File: src/rtl/sysid_pkg.sv
// Shared constants and payload types for the extended system-ID slave.
package sysid_pkg;

  localparam int unsigned DATA_W = 32;

  // Word offsets of the register map
  localparam int unsigned ADDR_SYSID     = 0;
  localparam int unsigned ADDR_TIMESTAMP = 1;
  localparam int unsigned ADDR_UPTIME_LO = 2;
  localparam int unsigned ADDR_UPTIME_HI = 3;
  localparam int unsigned ADDR_SCRATCH   = 4;
  localparam int unsigned ADDR_CAP       = 5;
  localparam int unsigned ADDR_USER_BASE = 6;

  localparam logic [7:0]        CAP_VERSION    = 8'h02;
  localparam logic [DATA_W-1:0] UNMAPPED_VALUE = 32'h0;

  // One read-pipeline stage: valid flag plus the data it carries
  typedef struct packed {
    logic              valid;
    logic [DATA_W-1:0] data;
  } rd_beat_t;

endpackage

File: src/rtl/soc_system_sysid_rdpipe.sv
// Fixed-latency read return pipeline; data of each stage holds when no beat passes.
module soc_system_sysid_rdpipe
  import sysid_pkg::*;
#(
  parameter int unsigned LATENCY = 1
) (
  input  logic              clock,
  input  logic              reset_n,
  input  logic              in_valid,
  input  logic [DATA_W-1:0] in_data,
  output logic              out_valid,
  output logic [DATA_W-1:0] out_data
);

  rd_beat_t stage [LATENCY];

  // Shift valid every cycle; move data only alongside a valid beat
  always_ff @(posedge clock or negedge reset_n) begin
    if (!reset_n) begin
      for (int unsigned i = 0; i < LATENCY; i++) begin
        stage[i] <= '0;
      end
    end else begin
      stage[0].valid <= in_valid;
      if (in_valid) begin
        stage[0].data <= in_data;
      end
      for (int unsigned i = 1; i < LATENCY; i++) begin
        stage[i].valid <= stage[i-1].valid;
        if (stage[i-1].valid) begin
          stage[i].data <= stage[i-1].data;
        end
      end
    end
  end

  assign out_valid = stage[LATENCY-1].valid;
  assign out_data  = stage[LATENCY-1].data;

endmodule

File: src/rtl/soc_system_sysid_ext.sv
// System-ID / housekeeping slave: IDs, capability, uptime with snapshot, scratch, user status.
module soc_system_sysid_ext
  import sysid_pkg::*;
#(
  parameter logic [31:0] SYSID          = 32'h00C0FFEE,
  parameter logic [31:0] TIMESTAMP      = 32'd0,
  parameter int unsigned NUM_USER_WORDS = 2,
  parameter int unsigned READ_LATENCY   = 1,
  parameter int unsigned ADDR_W         = 4
) (
  input  logic                clock,
  input  logic                reset_n,
  input  logic [ADDR_W-1:0]   address,
  input  logic                read,
  input  logic                write,
  input  logic [31:0]         writedata,
  input  logic [3:0]          byteenable,
  input  logic [((NUM_USER_WORDS == 0) ? 32 : NUM_USER_WORDS*32)-1:0] user_words,
  output logic [31:0]         readdata,
  output logic                readdatavalid
);

  logic [63:0]       uptime;
  logic [31:0]       shadow_hi;
  logic [31:0]       scratch;
  logic              rd_accept_c;
  logic              wr_scratch_c;
  logic              snap_c;
  logic [31:0]       word_c;
  logic [DATA_W-1:0] rd_data_c;

  // A simultaneous write wins; the colliding read is dropped
  assign rd_accept_c  = read & ~write;
  assign word_c       = 32'(address);
  assign wr_scratch_c = write & (word_c == ADDR_SCRATCH);
  assign snap_c       = rd_accept_c & (word_c == ADDR_UPTIME_LO);

  // Free-running 64-bit uptime, wraps silently
  always_ff @(posedge clock or negedge reset_n) begin
    if (!reset_n) begin
      uptime <= '0;
    end else begin
      uptime <= uptime + 64'd1;
    end
  end

  // Capture the high word alongside a low-word read so the pair is coherent
  always_ff @(posedge clock or negedge reset_n) begin
    if (!reset_n) begin
      shadow_hi <= '0;
    end else if (snap_c) begin
      shadow_hi <= uptime[63:32];
    end
  end

  // Byte-lane masked scratch register
  always_ff @(posedge clock or negedge reset_n) begin
    if (!reset_n) begin
      scratch <= '0;
    end else if (wr_scratch_c) begin
      for (int unsigned i = 0; i < 4; i++) begin
        if (byteenable[i]) begin
          scratch[8*i +: 8] <= writedata[8*i +: 8];
        end
      end
    end
  end

  // Register map decode using state in the acceptance cycle
  always_comb begin
    rd_data_c = UNMAPPED_VALUE;
    case (word_c)
      ADDR_SYSID:     rd_data_c = SYSID;
      ADDR_TIMESTAMP: rd_data_c = TIMESTAMP;
      ADDR_UPTIME_LO: rd_data_c = uptime[31:0];
      ADDR_UPTIME_HI: rd_data_c = shadow_hi;
      ADDR_SCRATCH:   rd_data_c = scratch;
      ADDR_CAP:       rd_data_c = {CAP_VERSION, 8'(NUM_USER_WORDS), 8'(READ_LATENCY), 8'h00};
      default: begin
        for (int unsigned k = 0; k < NUM_USER_WORDS; k++) begin
          if (word_c == ADDR_USER_BASE + k) begin
            rd_data_c = user_words[32*k +: 32];
          end
        end
      end
    endcase
  end

  soc_system_sysid_rdpipe #(
    .LATENCY (READ_LATENCY)
  ) u_rdpipe (
    .clock     (clock),
    .reset_n   (reset_n),
    .in_valid  (rd_accept_c),
    .in_data   (rd_data_c),
    .out_valid (readdatavalid),
    .out_data  (readdata)
  );

endmodule

File: config.mk
export PLATFORM = ihp-sg13g2
export DESIGN_NAME = soc_system_sysid_ext
export DESIGN_NICKNAME = d
export VERILOG_FILES = /design/src/rtl/sysid_pkg.sv /design/src/rtl/soc_system_sysid_rdpipe.sv /design/src/rtl/soc_system_sysid_ext.sv
export SDC_FILE = /design/constraint.sdc
export NUM_CORES = 1
export LEC_CHECK = 0
export BUFFER_PORTS_ARGS = -buffer_cell sg13g2_buf_2
export CAP_MARGIN = 10
export CORE_MARGIN = 17
export CORE_UTILIZATION = 45
export CTS_BUF_LIST = sg13g2_buf_4 sg13g2_buf_8 sg13g2_buf_16
export DETAILED_ROUTE_END_ITERATION = 6
export PLACE_DENSITY = 0.68
export REMOVE_ABC_BUFFERS = 1
export SYNTH_ARGS = -nofsm -noshare
export SYNTH_HDL_FRONTEND = slang
export SYNTH_SLANG_ARGS = --single-unit
File: constraint.sdc
create_clock -name clock -period 2.5 [get_ports clock]
set_input_delay 0.5 -clock clock [delete_from_list [all_inputs] [get_ports clock]]
set_output_delay 0.5 -clock clock [all_outputs]
set_load 0.02 [all_outputs]
==> results of run 1 <==
-- layout by cell type (no fill, tap or decap), drive strengths merged, types with 9 or more instances in the layout --
| cell type | synthesis | final |
|---|---|---|
| nor3 | 9 | 9 |
| buf | 51 | 254 |
| a221oi | 16 | 16 |
| inv | 31 | 32 |
| nand2 | 46 | 46 |
| and4 | 9 | 9 |
| nand4 | 21 | 21 |
| nor2 | 17 | 17 |
| and2 | 10 | 10 |
| nand3 | 36 | 36 |
| dfrbpq | 161 | 161 |
| xor2 | 19 | 19 |
| xnor2 | 44 | 44 |
| mux2 | 72 | 72 |
| a22oi | 61 | 61 |
| a21o | 17 | 17 |
-- Yosys cell counts (10+ instances only) --
library cell / count / area [um2]
nand4_1: 21 / 229
dfrbpq_1: 161 / 7890
a22oi_1: 61 / 662
nor2_1: 16 / 116
inv_1: 31 / 169
buf_1: 26 / 189
mux2_1: 72 / 1310
a21o_1: 17 / 216
nand2_1: 46 / 334
xnor2_1: 44 / 639
nand3_1: 36 / 327
buf_2: 19 / 172
a221oi_1: 16 / 232
xor2_1: 19 / 276
and2_1: 10 / 90.7
-- kinds of logic (layout without fill, tap and decap cells) --
kind of cell / Yosys count / count (layout)
buf+inv: 82 / 286
mux: 72 / 72
flops: 161 / 161
xor+xnor: 63 / 63
simple gates: 167 / 167
compound gates: 105 / 105
-- metrics by stage --
step / power (W) / cells / TNS [ns] / worst slack [ns]
global placement: 0.00408 / 804 / 0 / 0.684
floorplan: 0.00389 / 599 / -0.0983 / -0.00410
finish: 0.00682 / 854 / 0 / 0.746
detailed placement: 0.00409 / 804 / 0 / 0.618
CTS: 0.00683 / 854 / 0 / 0.738
global route: 0.00699 / 854 / 0 / 0.494
-- power by group --
group / switching, W / internal [W] / total, W
Combinational: 0.000171 / 0.000165 / 0.000337
Sequential: 0.0000543 / 0.00367 / 0.00373
Clock: 0.000856 / 0.00190 / 0.00275
-- final cells by class --
class	count	area share [%]
clock buffer	49	9.22
clock inverter	1	0.0334
inverter	31	1.03
multi-input combinational	407	30.6
sequential	161	48.3
timing repair buffer	205	10.8
-- layer usage --
metal / share of wire (%) / vias up / GRT usage, %
Metal5: 0 / - / 0
Metal3: 48 / 159 / 15.5
Metal1: - / 2858 / -
Metal4: 3.0 / 0 / 0.0309
Metal2: 49 / 2684 / 21.4
-- path summary, 6_finish.rpt --
check / startpoint / end / cells after the start
max: uptime[8] / uptime[32] / 6
min in group asynchronous: reset_n / uptime[3] / 2
min reg2reg: shadow_hi[20] / shadow_hi[20] / 2
max reg2reg: uptime[8] / uptime[32] / 6
max in group asynchronous: reset_n / uptime[51] / 4
min: shadow_hi[20] / shadow_hi[20] / 2
-- sequential cells by signal (all words and copies together), names as in the netlist --
register / count
u_rdpipe.out_data: 32
shadow_hi: 32
scratch: 32
uptime: 64
u_rdpipe.out_valid: 1
-- worst reg2reg max path, delay by kind of cell (launching register included) --
family | cells | stage delay [ns]
DFF | 1 | 0.23
and+or+nand+nor | 4 | 1.04
xor gates and xnor gates | 1 | 0.12
buffers and inverters | 1 | 0.25
==> impl_metrics.csv, run 1 <==
group,metric,value,unit
floorplanning,coreArea,29400,um2
yosys,syn-cell-area,13500,um2
placement,place_area,14800,um2
global_routing,grt_antenna_before_repair,0,
global_routing,grt-ovfl-total,0,
clocking,clkTransAtPathRegs,0.02,ns
timing,finalCritPeriodShare,70.2,%
yosys,synth-simple-area-share,11.6,%
yosys,synthMuxAreaShare,9.65,%
detailed_routing,drt-vias-per-instance,6.68,
detailed_routing,wire_per_inst,34.2,um
global_routing,grt_pass1_wl,44200,um
detailed_routing,drc,0,
setup_path,worst_path_max_delay_cell,"nand4_1",
timing,setup_violations,0,
clocking,cts_tree,"done",
clocking,cts_root_buf,"buf_8",
final_layout,area_growth,20.5,%
final_layout,fillers,1550,
setup_path,start_kind,"flop",
worst_hold_path,hp-class,"reg2reg",
final_layout,antennaDiodeCount,0,
yosys,syn_area_per_cell,20.8,um2
yosys,synth_ff_type,"dfrbpq_1",
yosys,synth_xor_area_share,6.76,%
detailed_routing,drt_iter0_drc,301,
floorplanning,dieArea,43000,um2
timing,slew_headroom,76.1,%
setup_path,critPathKind,"reg2reg",
final_layout,regArea,7890,um2
detailed_routing,ant_nets,0,
detailed_routing,wl_metal2,14400,um
global_routing,grt_max_degree,17,
floorplanning,chipHeight,207,um
floorplanning,start_util,46.1,%
yosys,synth_compound_area_share,8.94,%
timing,finClkSkew,0.00510,ns
clocking,holdBufCountCts,0,
timing,whs,0.287,ns
floorplanning,ios,141,
setup_path,end_kind,"flop",
yosys,syn_inst,650,
timing,slew_violations,0,
setup_path,arrival,2.00,ns
yosys,yosysUniqueCellTypes,31,
global_routing,grt_pass1_vias,6140,
setup_path,cp_top_family,"simple AND/OR/NAND/NOR gates",
floorplanning,tap_cells,0,
final_layout,multi_input_area,5000,um2
setup_path,path_buf_inv,1,
pwr,max-vdd-ir-drop,8780,uV
detailed_routing,route.metal4.wl,866,um
outcome,violations,"max-fanout violations",
clocking,clkLatencyLatePin,0.37,ns
final_layout,postLayoutCoreUtil,55.5,%
yosys,ys_warn_count,1,
setup_path,slowest_delay,0.29,ns
clocking,htreeDepth,5,
placement,portBuffers,140,
detailed_routing,vias,5701,
yosys,yosys_register_bits,161,
floorplanning,rows,45,
outcome,status,"finished with violations",
final_layout,final_area,16300,um2
setup_path,crit_chain,"nand4_1 -> or4_1 -> nor4_2 -> buf_1 -> nand4_1 -> xnor2_1",
timing,drv_fanout,1,
clocking,post_cts.repair.setup_buffers,0,
yosys,synth_comb_area_leader,"simple AND/OR/NAND/NOR gates",
pwr,pwr_density_cell,418,nW/um2
detailed_routing,first_pass_iters,5,
placement,hpwl,22800,um
final_layout,fin_nets,963,
clocking,cts.sinks,161,
setup_path,crit_fanout,8,
floorplanning,die_w,207,um
yosys,ys_seq_area_share,58.3,%
clocking,cts_made_buffers,49,
setup_path,cp_common_cell,"nand4_1",
clocking,post_cts_resized,0,
placement,place_congestion,0.565,
pwr,leakagePower,931,nW
timing,fmax,570,MHz
timing,rsz0062_at_grt,"no",
setup_path,reg2reg_slack,0.75,ns
detailed_routing,wl_metal3,13900,um
clocking,clock_path_buffers,3,
run,maxCapViolCount,0,
setup_path,critPathRequiredTime,2.74,ns
timing,hold_viol_final,0,
final_layout,drive_gt1_share,23.5,%
detailed_routing,wl,29200,um
timing,tightest_slew,0.599,ns
timing,min_period,1.75,ns
global_routing,grt_use_total,9.09,%
No activity file was read; power rests on OpenSTA's default activity.
==> inputs of run 2 (changes only) <==
--- a/config.mk
+++ b/config.mk
@@ -11,7 +11,7 @@
 export CORE_UTILIZATION = 45
 export CTS_BUF_LIST = sg13g2_buf_4 sg13g2_buf_8 sg13g2_buf_16
 export DETAILED_ROUTE_END_ITERATION = 6
-export PLACE_DENSITY = 0.68
+export PLACE_DENSITY = 0.71
 export REMOVE_ABC_BUFFERS = 1
 export SYNTH_ARGS = -nofsm -noshare
 export SYNTH_HDL_FRONTEND = slang
==> constraint.sdc (replaced) <==
create_clock -name clock -period 1.46 [get_ports clock]
set_input_delay 0.292 -clock clock [delete_from_list [all_inputs] [get_ports clock]]
set_output_delay 0.292 -clock clock [all_outputs]
set_load 0.02 [all_outputs]
==> run 2 against run 1 <==
Effect of this change:
- largest cell class unchanged
- largest power group unchanged
- die area did not move
- register-to-register slack got worse by 0.70 ns
- the flow still finishes with violations (max-fanout violations)
- critical path type unchanged
- worst hold slack got worse by 0.18 ns
- global-route usage barely moved
==> impl_metrics.csv, run 2 (synthesized netlist as in run 1, its figures left out) <==
group,metric,value,unit
placement,portBuffers,140,
global_routing,metal3_usage,15.3,%
final_layout,fin_nets,1013,
timing,finClkSkew,0.00529,ns
floorplanning,start_util,46.1,%
setup_path,crit_chain,"nand4_1 -> or4_1 -> nor4_2 -> buf_8 -> buf_4 -> nand3_1 -> xnor2_1",
clocking,htreeDepth,5,
global_routing,busiest_layer,"Metal2",
timing,hold_viol_final,0,
floorplanning,dieArea,43000,um2
timing,drv_fanout,1,
global_routing,grt_antenna_before_repair,0,
setup_path,start_kind,"flop",
pwr,pwr_density_cell,690,nW/um2
timing,rsz0062_at_grt,"yes",
timing,min_period,1.41,ns
final_layout,multi_input_area,5020,um2
clocking,clkTransAtPathRegs,0.03,ns
final_layout,regArea,7890,um2
outcome,status,"finished with violations",
timing,final.setup.worst_slack,0.0472,ns
detailed_routing,drc,0,
clocking,cts_tree,"done",
setup_path,reg2reg_slack,0.05,ns
detailed_routing,ant_nets,0,
floorplanning,tap_cells,0,
final_layout,drive_gt1_share,26.5,%
outcome,violations,"max-fanout violations",
setup_path,critPathRequiredTime,1.70,ns
final_layout,area_growth,25.0,%
timing,setup_violations,0,
final_layout,final_cells,904,
timing,whs,0.112,ns
timing,slew_headroom,87.3,%
placement,place_ws,-0.00237,ns
timing,tightest_slew,0.319,ns
setup_path,timing.rr.end,"uptime[31]",
setup_path,critPathKind,"reg2reg",
timing,finalCritPeriodShare,96.8,%
floorplanning,rows,45,
final_layout,layout_commonest_cell,"buf_2",
final_layout,postLayoutCoreUtil,57.6,%
worst_hold_path,min_path_cells,2,
global_routing,grt_pass1_vias,6238,
detailed_routing,vias,5817,
floorplanning,chipHeight,207,um
setup_path,worst_path_max_delay_cell,"or4_1",
detailed_routing,first_pass_iters,4,
floorplanning,ios,141,
final_layout,antennaDiodeCount,0,
final_layout,final_cell_mix,"buf_2 (170), dfrbpq_1 (160), mux2_1 (72), buf_1 (72), a22oi_1 (61)",
global_routing,grt_max_degree,17,
placement,dp.cells,846,
global_routing,grt-ovfl-total,0,
setup_path,arrival,1.66,ns
worst_hold_path,hp-class,"in2reg",
clocking,cts_root_buf,"buf_8",
worst_hold_path,whs_endpoint,"scratch[2]",
final_layout,regMostFlops,"uptime",
global_routing,grt_pass1_wl,44300,um
clocking,holdBufCountCts,0,
setup_path,slowest_delay,0.24,ns
setup_path,r2r-start,"uptime[3]",
global_routing,grt_use_total,9.11,%
clocking,cts_made_buffers,49,
global_routing,grtUsagemetal2,21.8,%
final_layout,largest_reg_flops,64,
setup_path,crit_fanout,6,
detailed_routing,drt-vias-per-instance,6.43,
global_routing,globalRoutemetal4Util,0,%
detailed_routing,wire_per_inst,32.5,um
worst_hold_path,min_from,"writedata[2]",
final_layout,fillers,1491,
pwr,max-vdd-ir-drop,13000,uV
placement,place_congestion,0.571,
clocking,clock_path_buffers,3,
timing,fmax,708,MHz
clocking,cts.sinks,161,
pwr,leakagePower,909,nW
clocking,clkLatencyLatePin,0.37,ns
timing,slew_violations,0,
setup_path,reg2reg_depth,7,
setup_path,end_kind,"flop",
detailed_routing,drt_iter0_drc,329,
run,maxCapViolCount,0,
detailed_routing,wl,29400,um
floorplanning,coreArea,29400,um2
placement,hpwl,22600,um
floorplanning,die_w,207,um
## run 2: layout make-up
type	count	area share, %
Clock inverter	1	0.0322
Sequential cell	161	46.6
Inverter	31	0.997
Timing Repair Buffer	255	13.9
Clock buffer	49	8.88
Multi-Input combinational cell	407	29.6
## run 2: report_power, final
part | total [W] | internal (W) | switching, W
Clock | 0.00471 | 0.00325 | 0.00146
Sequential | 0.00638 | 0.00629 | 0.0000888
Combinational | 0.000600 | 0.000302 | 0.000298
## run 2: what timing repair did
action,4_1_cts,5_1_grt
setup endpoints to repair,1,27
setup buffers,0,8
resized for setup,0,6
pin swaps,1,9
hold endpoints to repair,0,0
## run 2: worst max-delay path: cells and delay by family (launching register included)
| kind | cells | cell delay (ns) |
|---|---|---|
| DFF | 1 | 0.23 |
| xor gates and xnor gates | 1 | 0.13 |
| and+or+nand+nor | 4 | 0.70 |
| buffers and inverters | 2 | 0.23 |
## run 2: how the worst max path moves through the flow
stage / from / end / depth (start not counted)
global placement: address[1] / u_rdpipe.out_data[9] / 7
finish: uptime[3] / uptime[31] / 7
CTS: uptime[3] / uptime[31] / 7
detailed placement: address[1] / u_rdpipe.out_data[9] / 7
floorplan: write / shadow_hi[0] / 4
global route: uptime[9] / uptime[31] / 8
## run 2: per-layer routing
metal / wire (um) / share of wire (%)
Metal2: 15000 / 51
Metal3: 13900 / 47
Metal4: 445 / 1.5
Metal5: 0 / 0
## run 2: through the flow
| stage | area, um2 | total power, W | setup TNS, ns |
|---|---|---|---|
| after floorplan | 13100 | 0.00666 | -31.50 |
| after global placement | 15300 | 0.00700 | 0 |
| after detailed placement | 15300 | 0.00702 | -0.00237 |
| after CTS | 16800 | 0.0117 | 0 |
| after global routing | 16900 | 0.0120 | -0.121 |
| final | 16900 | 0.0117 | 0 |
==> inputs of run 3 (changes only) <==
--- a/config.mk
+++ b/config.mk
@@ -11,8 +11,9 @@
 export CORE_UTILIZATION = 45
 export CTS_BUF_LIST = sg13g2_buf_4 sg13g2_buf_8 sg13g2_buf_16
 export DETAILED_ROUTE_END_ITERATION = 6
-export PLACE_DENSITY = 0.71
+export PLACE_DENSITY = 0.74
 export REMOVE_ABC_BUFFERS = 1
+export SKIP_LAST_GASP = 1
 export SYNTH_ARGS = -nofsm -noshare
 export SYNTH_HDL_FRONTEND = slang
 export SYNTH_SLANG_ARGS = --single-unit
==> run 3 against run 2 <==
Effect of this change:
- setup slack improved by 0.012 ns
- clock power is essentially flat
- global-route usage shrank 0.40 points
- via count decreased by 3.3%
- combinational power hardly changed
- first-iteration DRC count decreased by 27%
- largest power group unchanged
- clock skew up 0.021 ns
- the run still ends with max-fanout violations unresolved
- cell count rose by 0.55%
- critical endpoint is now uptime[32]
==> impl_metrics.csv, run 3 (synthesized netlist as in run 1, its figures left out) <==
group,metric,value,unit
setup_path,crit_fanout,8,
final_layout,multi_input_area,5010,um2
final_layout,fin_nets,1018,
setup_path,reg2reg_slack,0.06,ns
global_routing,grt_max_degree,17,
final_layout,area_growth,25.5,%
pwr,leakagePower,910,nW
setup_path,arrival,1.63,ns
final_layout,fillers,1470,
clocking,clkTransAtPathRegs,0.03,ns
pwr,power.share.combinational,5.1,%
clocking,cts_tree,"done",
timing,hold_viol_final,0,
timing,tightest_slew,0.269,ns
timing,drv_fanout,1,
pwr,p_total,0.0117,W
global_routing,grt_pass1_wl,42300,um
setup_path,crit_chain,"nand4_1 -> buf_2 -> or4_1 -> nor4_2 -> buf_2 -> buf_8 -> nand4_1 -> xnor2_1",
detailed_routing,drt-vias-per-instance,6.19,
floorplanning,ios,141,
global_routing,grt_use_total,8.71,%
final_layout,antennaDiodeCount,0,
outcome,status,"finished with violations",
detailed_routing,drc,0,
clocking,holdBufCountCts,0,
setup_path,critPathKind,"reg2reg",
timing,rsz0062_at_grt,"yes",
floorplanning,coreArea,29400,um2
final_layout,largest_reg_flops,64,
final_layout,final_cell_mix,"buf_2 (170), dfrbpq_1 (160), mux2_1 (72), buf_1 (72), a22oi_1 (61)",
global_routing,grt-ovfl-total,0,
global_routing,grt_pass1_vias,6080,
final_layout,regArea,7890,um2
setup_path,timing.rr.end,"uptime[32]",
timing,final.setup.worst_slack,0.0596,ns
placement,hpwl,21500,um
pwr,p_switching,0.00183,W
detailed_routing,wire_per_inst,31.0,um
worst_hold_path,hp-class,"in2reg",
detailed_routing,drt_iter0_drc,240,
global_routing,grt_antenna_before_repair,0,
floorplanning,rows,45,
floorplanning,dieArea,43000,um2
timing,fmax,714,MHz
setup_path,r2r-start,"uptime[8]",
placement,place_area,15400,um2
setup_path,slowest_delay,0.21,ns
timing,finClkSkew,0.0266,ns
pwr,p_int,0.00984,W
worst_hold_path,min_from,"writedata[10]",
detailed_routing,vias,5627,
clocking,clkLatencyLatePin,0.38,ns
pwr,max-vdd-ir-drop,16800,uV
placement,portBuffers,140,
floorplanning,die_w,207,um
clocking,cts.sinks,161,
timing,setup_tns,0,ns
run,maxCapViolCount,0,
final_layout,layout_commonest_cell,"buf_2",
detailed_routing,wl_metal2,13800,um
worst_hold_path,min_path_cells,2,
setup_path,critPathRequiredTime,1.69,ns
floorplanning,start_util,46.1,%
clocking,htreeDepth,5,
setup_path,end_kind,"flop",
clocking,clock_path_buffers,3,
setup_path,reg2reg_depth,8,
pwr,switching_share,15.7,%
pwr,pwr_density_cell,687,nW/um2
setup_path,worst_path_max_delay_cell,"or4_1",
worst_hold_path,whs_endpoint,"scratch[10]",
clocking,cts_made_buffers,49,
final_layout,regMostFlops,"uptime",
outcome,violations,"max-fanout violations",
detailed_routing,ant_nets,0,
timing,slew_violations,0,
timing,slew_headroom,89.3,%
detailed_routing,route.metal4.wl,576,um
detailed_routing,first_pass_iters,4,
timing,finalCritPeriodShare,95.9,%
final_layout,drive_gt1_share,26.7,%
floorplanning,tap_cells,0,
pwr,p_clk_share,40.3,%
timing,min_period,1.40,ns
detailed_routing,wl_metal3,13800,um
placement,place_congestion,0.550,
floorplanning,chipHeight,207,um
setup_path,start_kind,"flop",
timing,setup_violations,0,
placement,place_ws,0.0283,ns
clocking,cts_root_buf,"buf_8",
detailed_routing,wl,28100,um
final_layout,final_area,17000,um2
pwr,seq_power_share,54.6,%
## run 3: changes by cell type in the layout (fill, tap and decap cells not counted), sizes merged
cell,delta
buf,+5
## run 3: per-stage QoR
stage,hold WS (ns),std cells,util [%]
finish,0.112,909,57.8
global route,0.0560,909,57.8
CTS,0.0972,902,57.5
detailed placement,0.274,852,52.4
global placement,0.269,852,52.4
floorplan,0.256,599,-
## run 3: critical path: cells and delay by family, from the launching register on
kind / cells / cell delay, ns
simple gates: 4 / 0.61
xor+xnor: 1 / 0.11
flops: 1 / 0.18
buf+inv: 3 / 0.35
## run 3: layout make-up
| cell class | instances | share of cell area [%] |
|---|---|---|
| Sequential cell | 161 | 46.4 |
| Multi-Input combinational cell | 407 | 29.5 |
| Timing Repair Buffer | 260 | 14.2 |
| Clock buffer | 49 | 8.85 |
| Inverter | 31 | 0.993 |
| Clock inverter | 1 | 0.0320 |
## run 3: per-layer routing
layer	track usage (%)	share of wire (%)	vias up
Metal1	-	-	2972
Metal5	0	0.14	-
Metal2	20.2	49	2551
Metal4	0	2.0	2
Metal3	15.1	49	102
## run 3: how the worst max path moves through the flow
stage	cells after the start	slack [ns]	end	startpoint
after global placement	8	0.04	uptime[26]	uptime[8]
after floorplan	4	-0.84	shadow_hi[0]	write
after detailed placement	7	0.03	uptime[32]	uptime[8]
after global routing	8	-0.05	uptime[32]	uptime[8]
after CTS	7	0.0008	uptime[24]	uptime[8]
final	8	0.06	uptime[32]	uptime[8]
## run 3: power groups by stage
stage	combinational [W]	sequential (W)	clock, W
floorplan	0.000208	0.00645	0
global placement	0.000591	0.00641	0
detailed placement	0.000598	0.00642	0
CTS	0.000602	0.00638	0.00472
global route	0.000651	0.00639	0.00493
finish	0.000599	0.00637	0.00470
## run 3: repair_timing
item	4_1_cts	5_1_grt
resized for setup	0	6
pin swaps	1	6
setup buffers	0	7
endpoints found under the setup margin	1	21
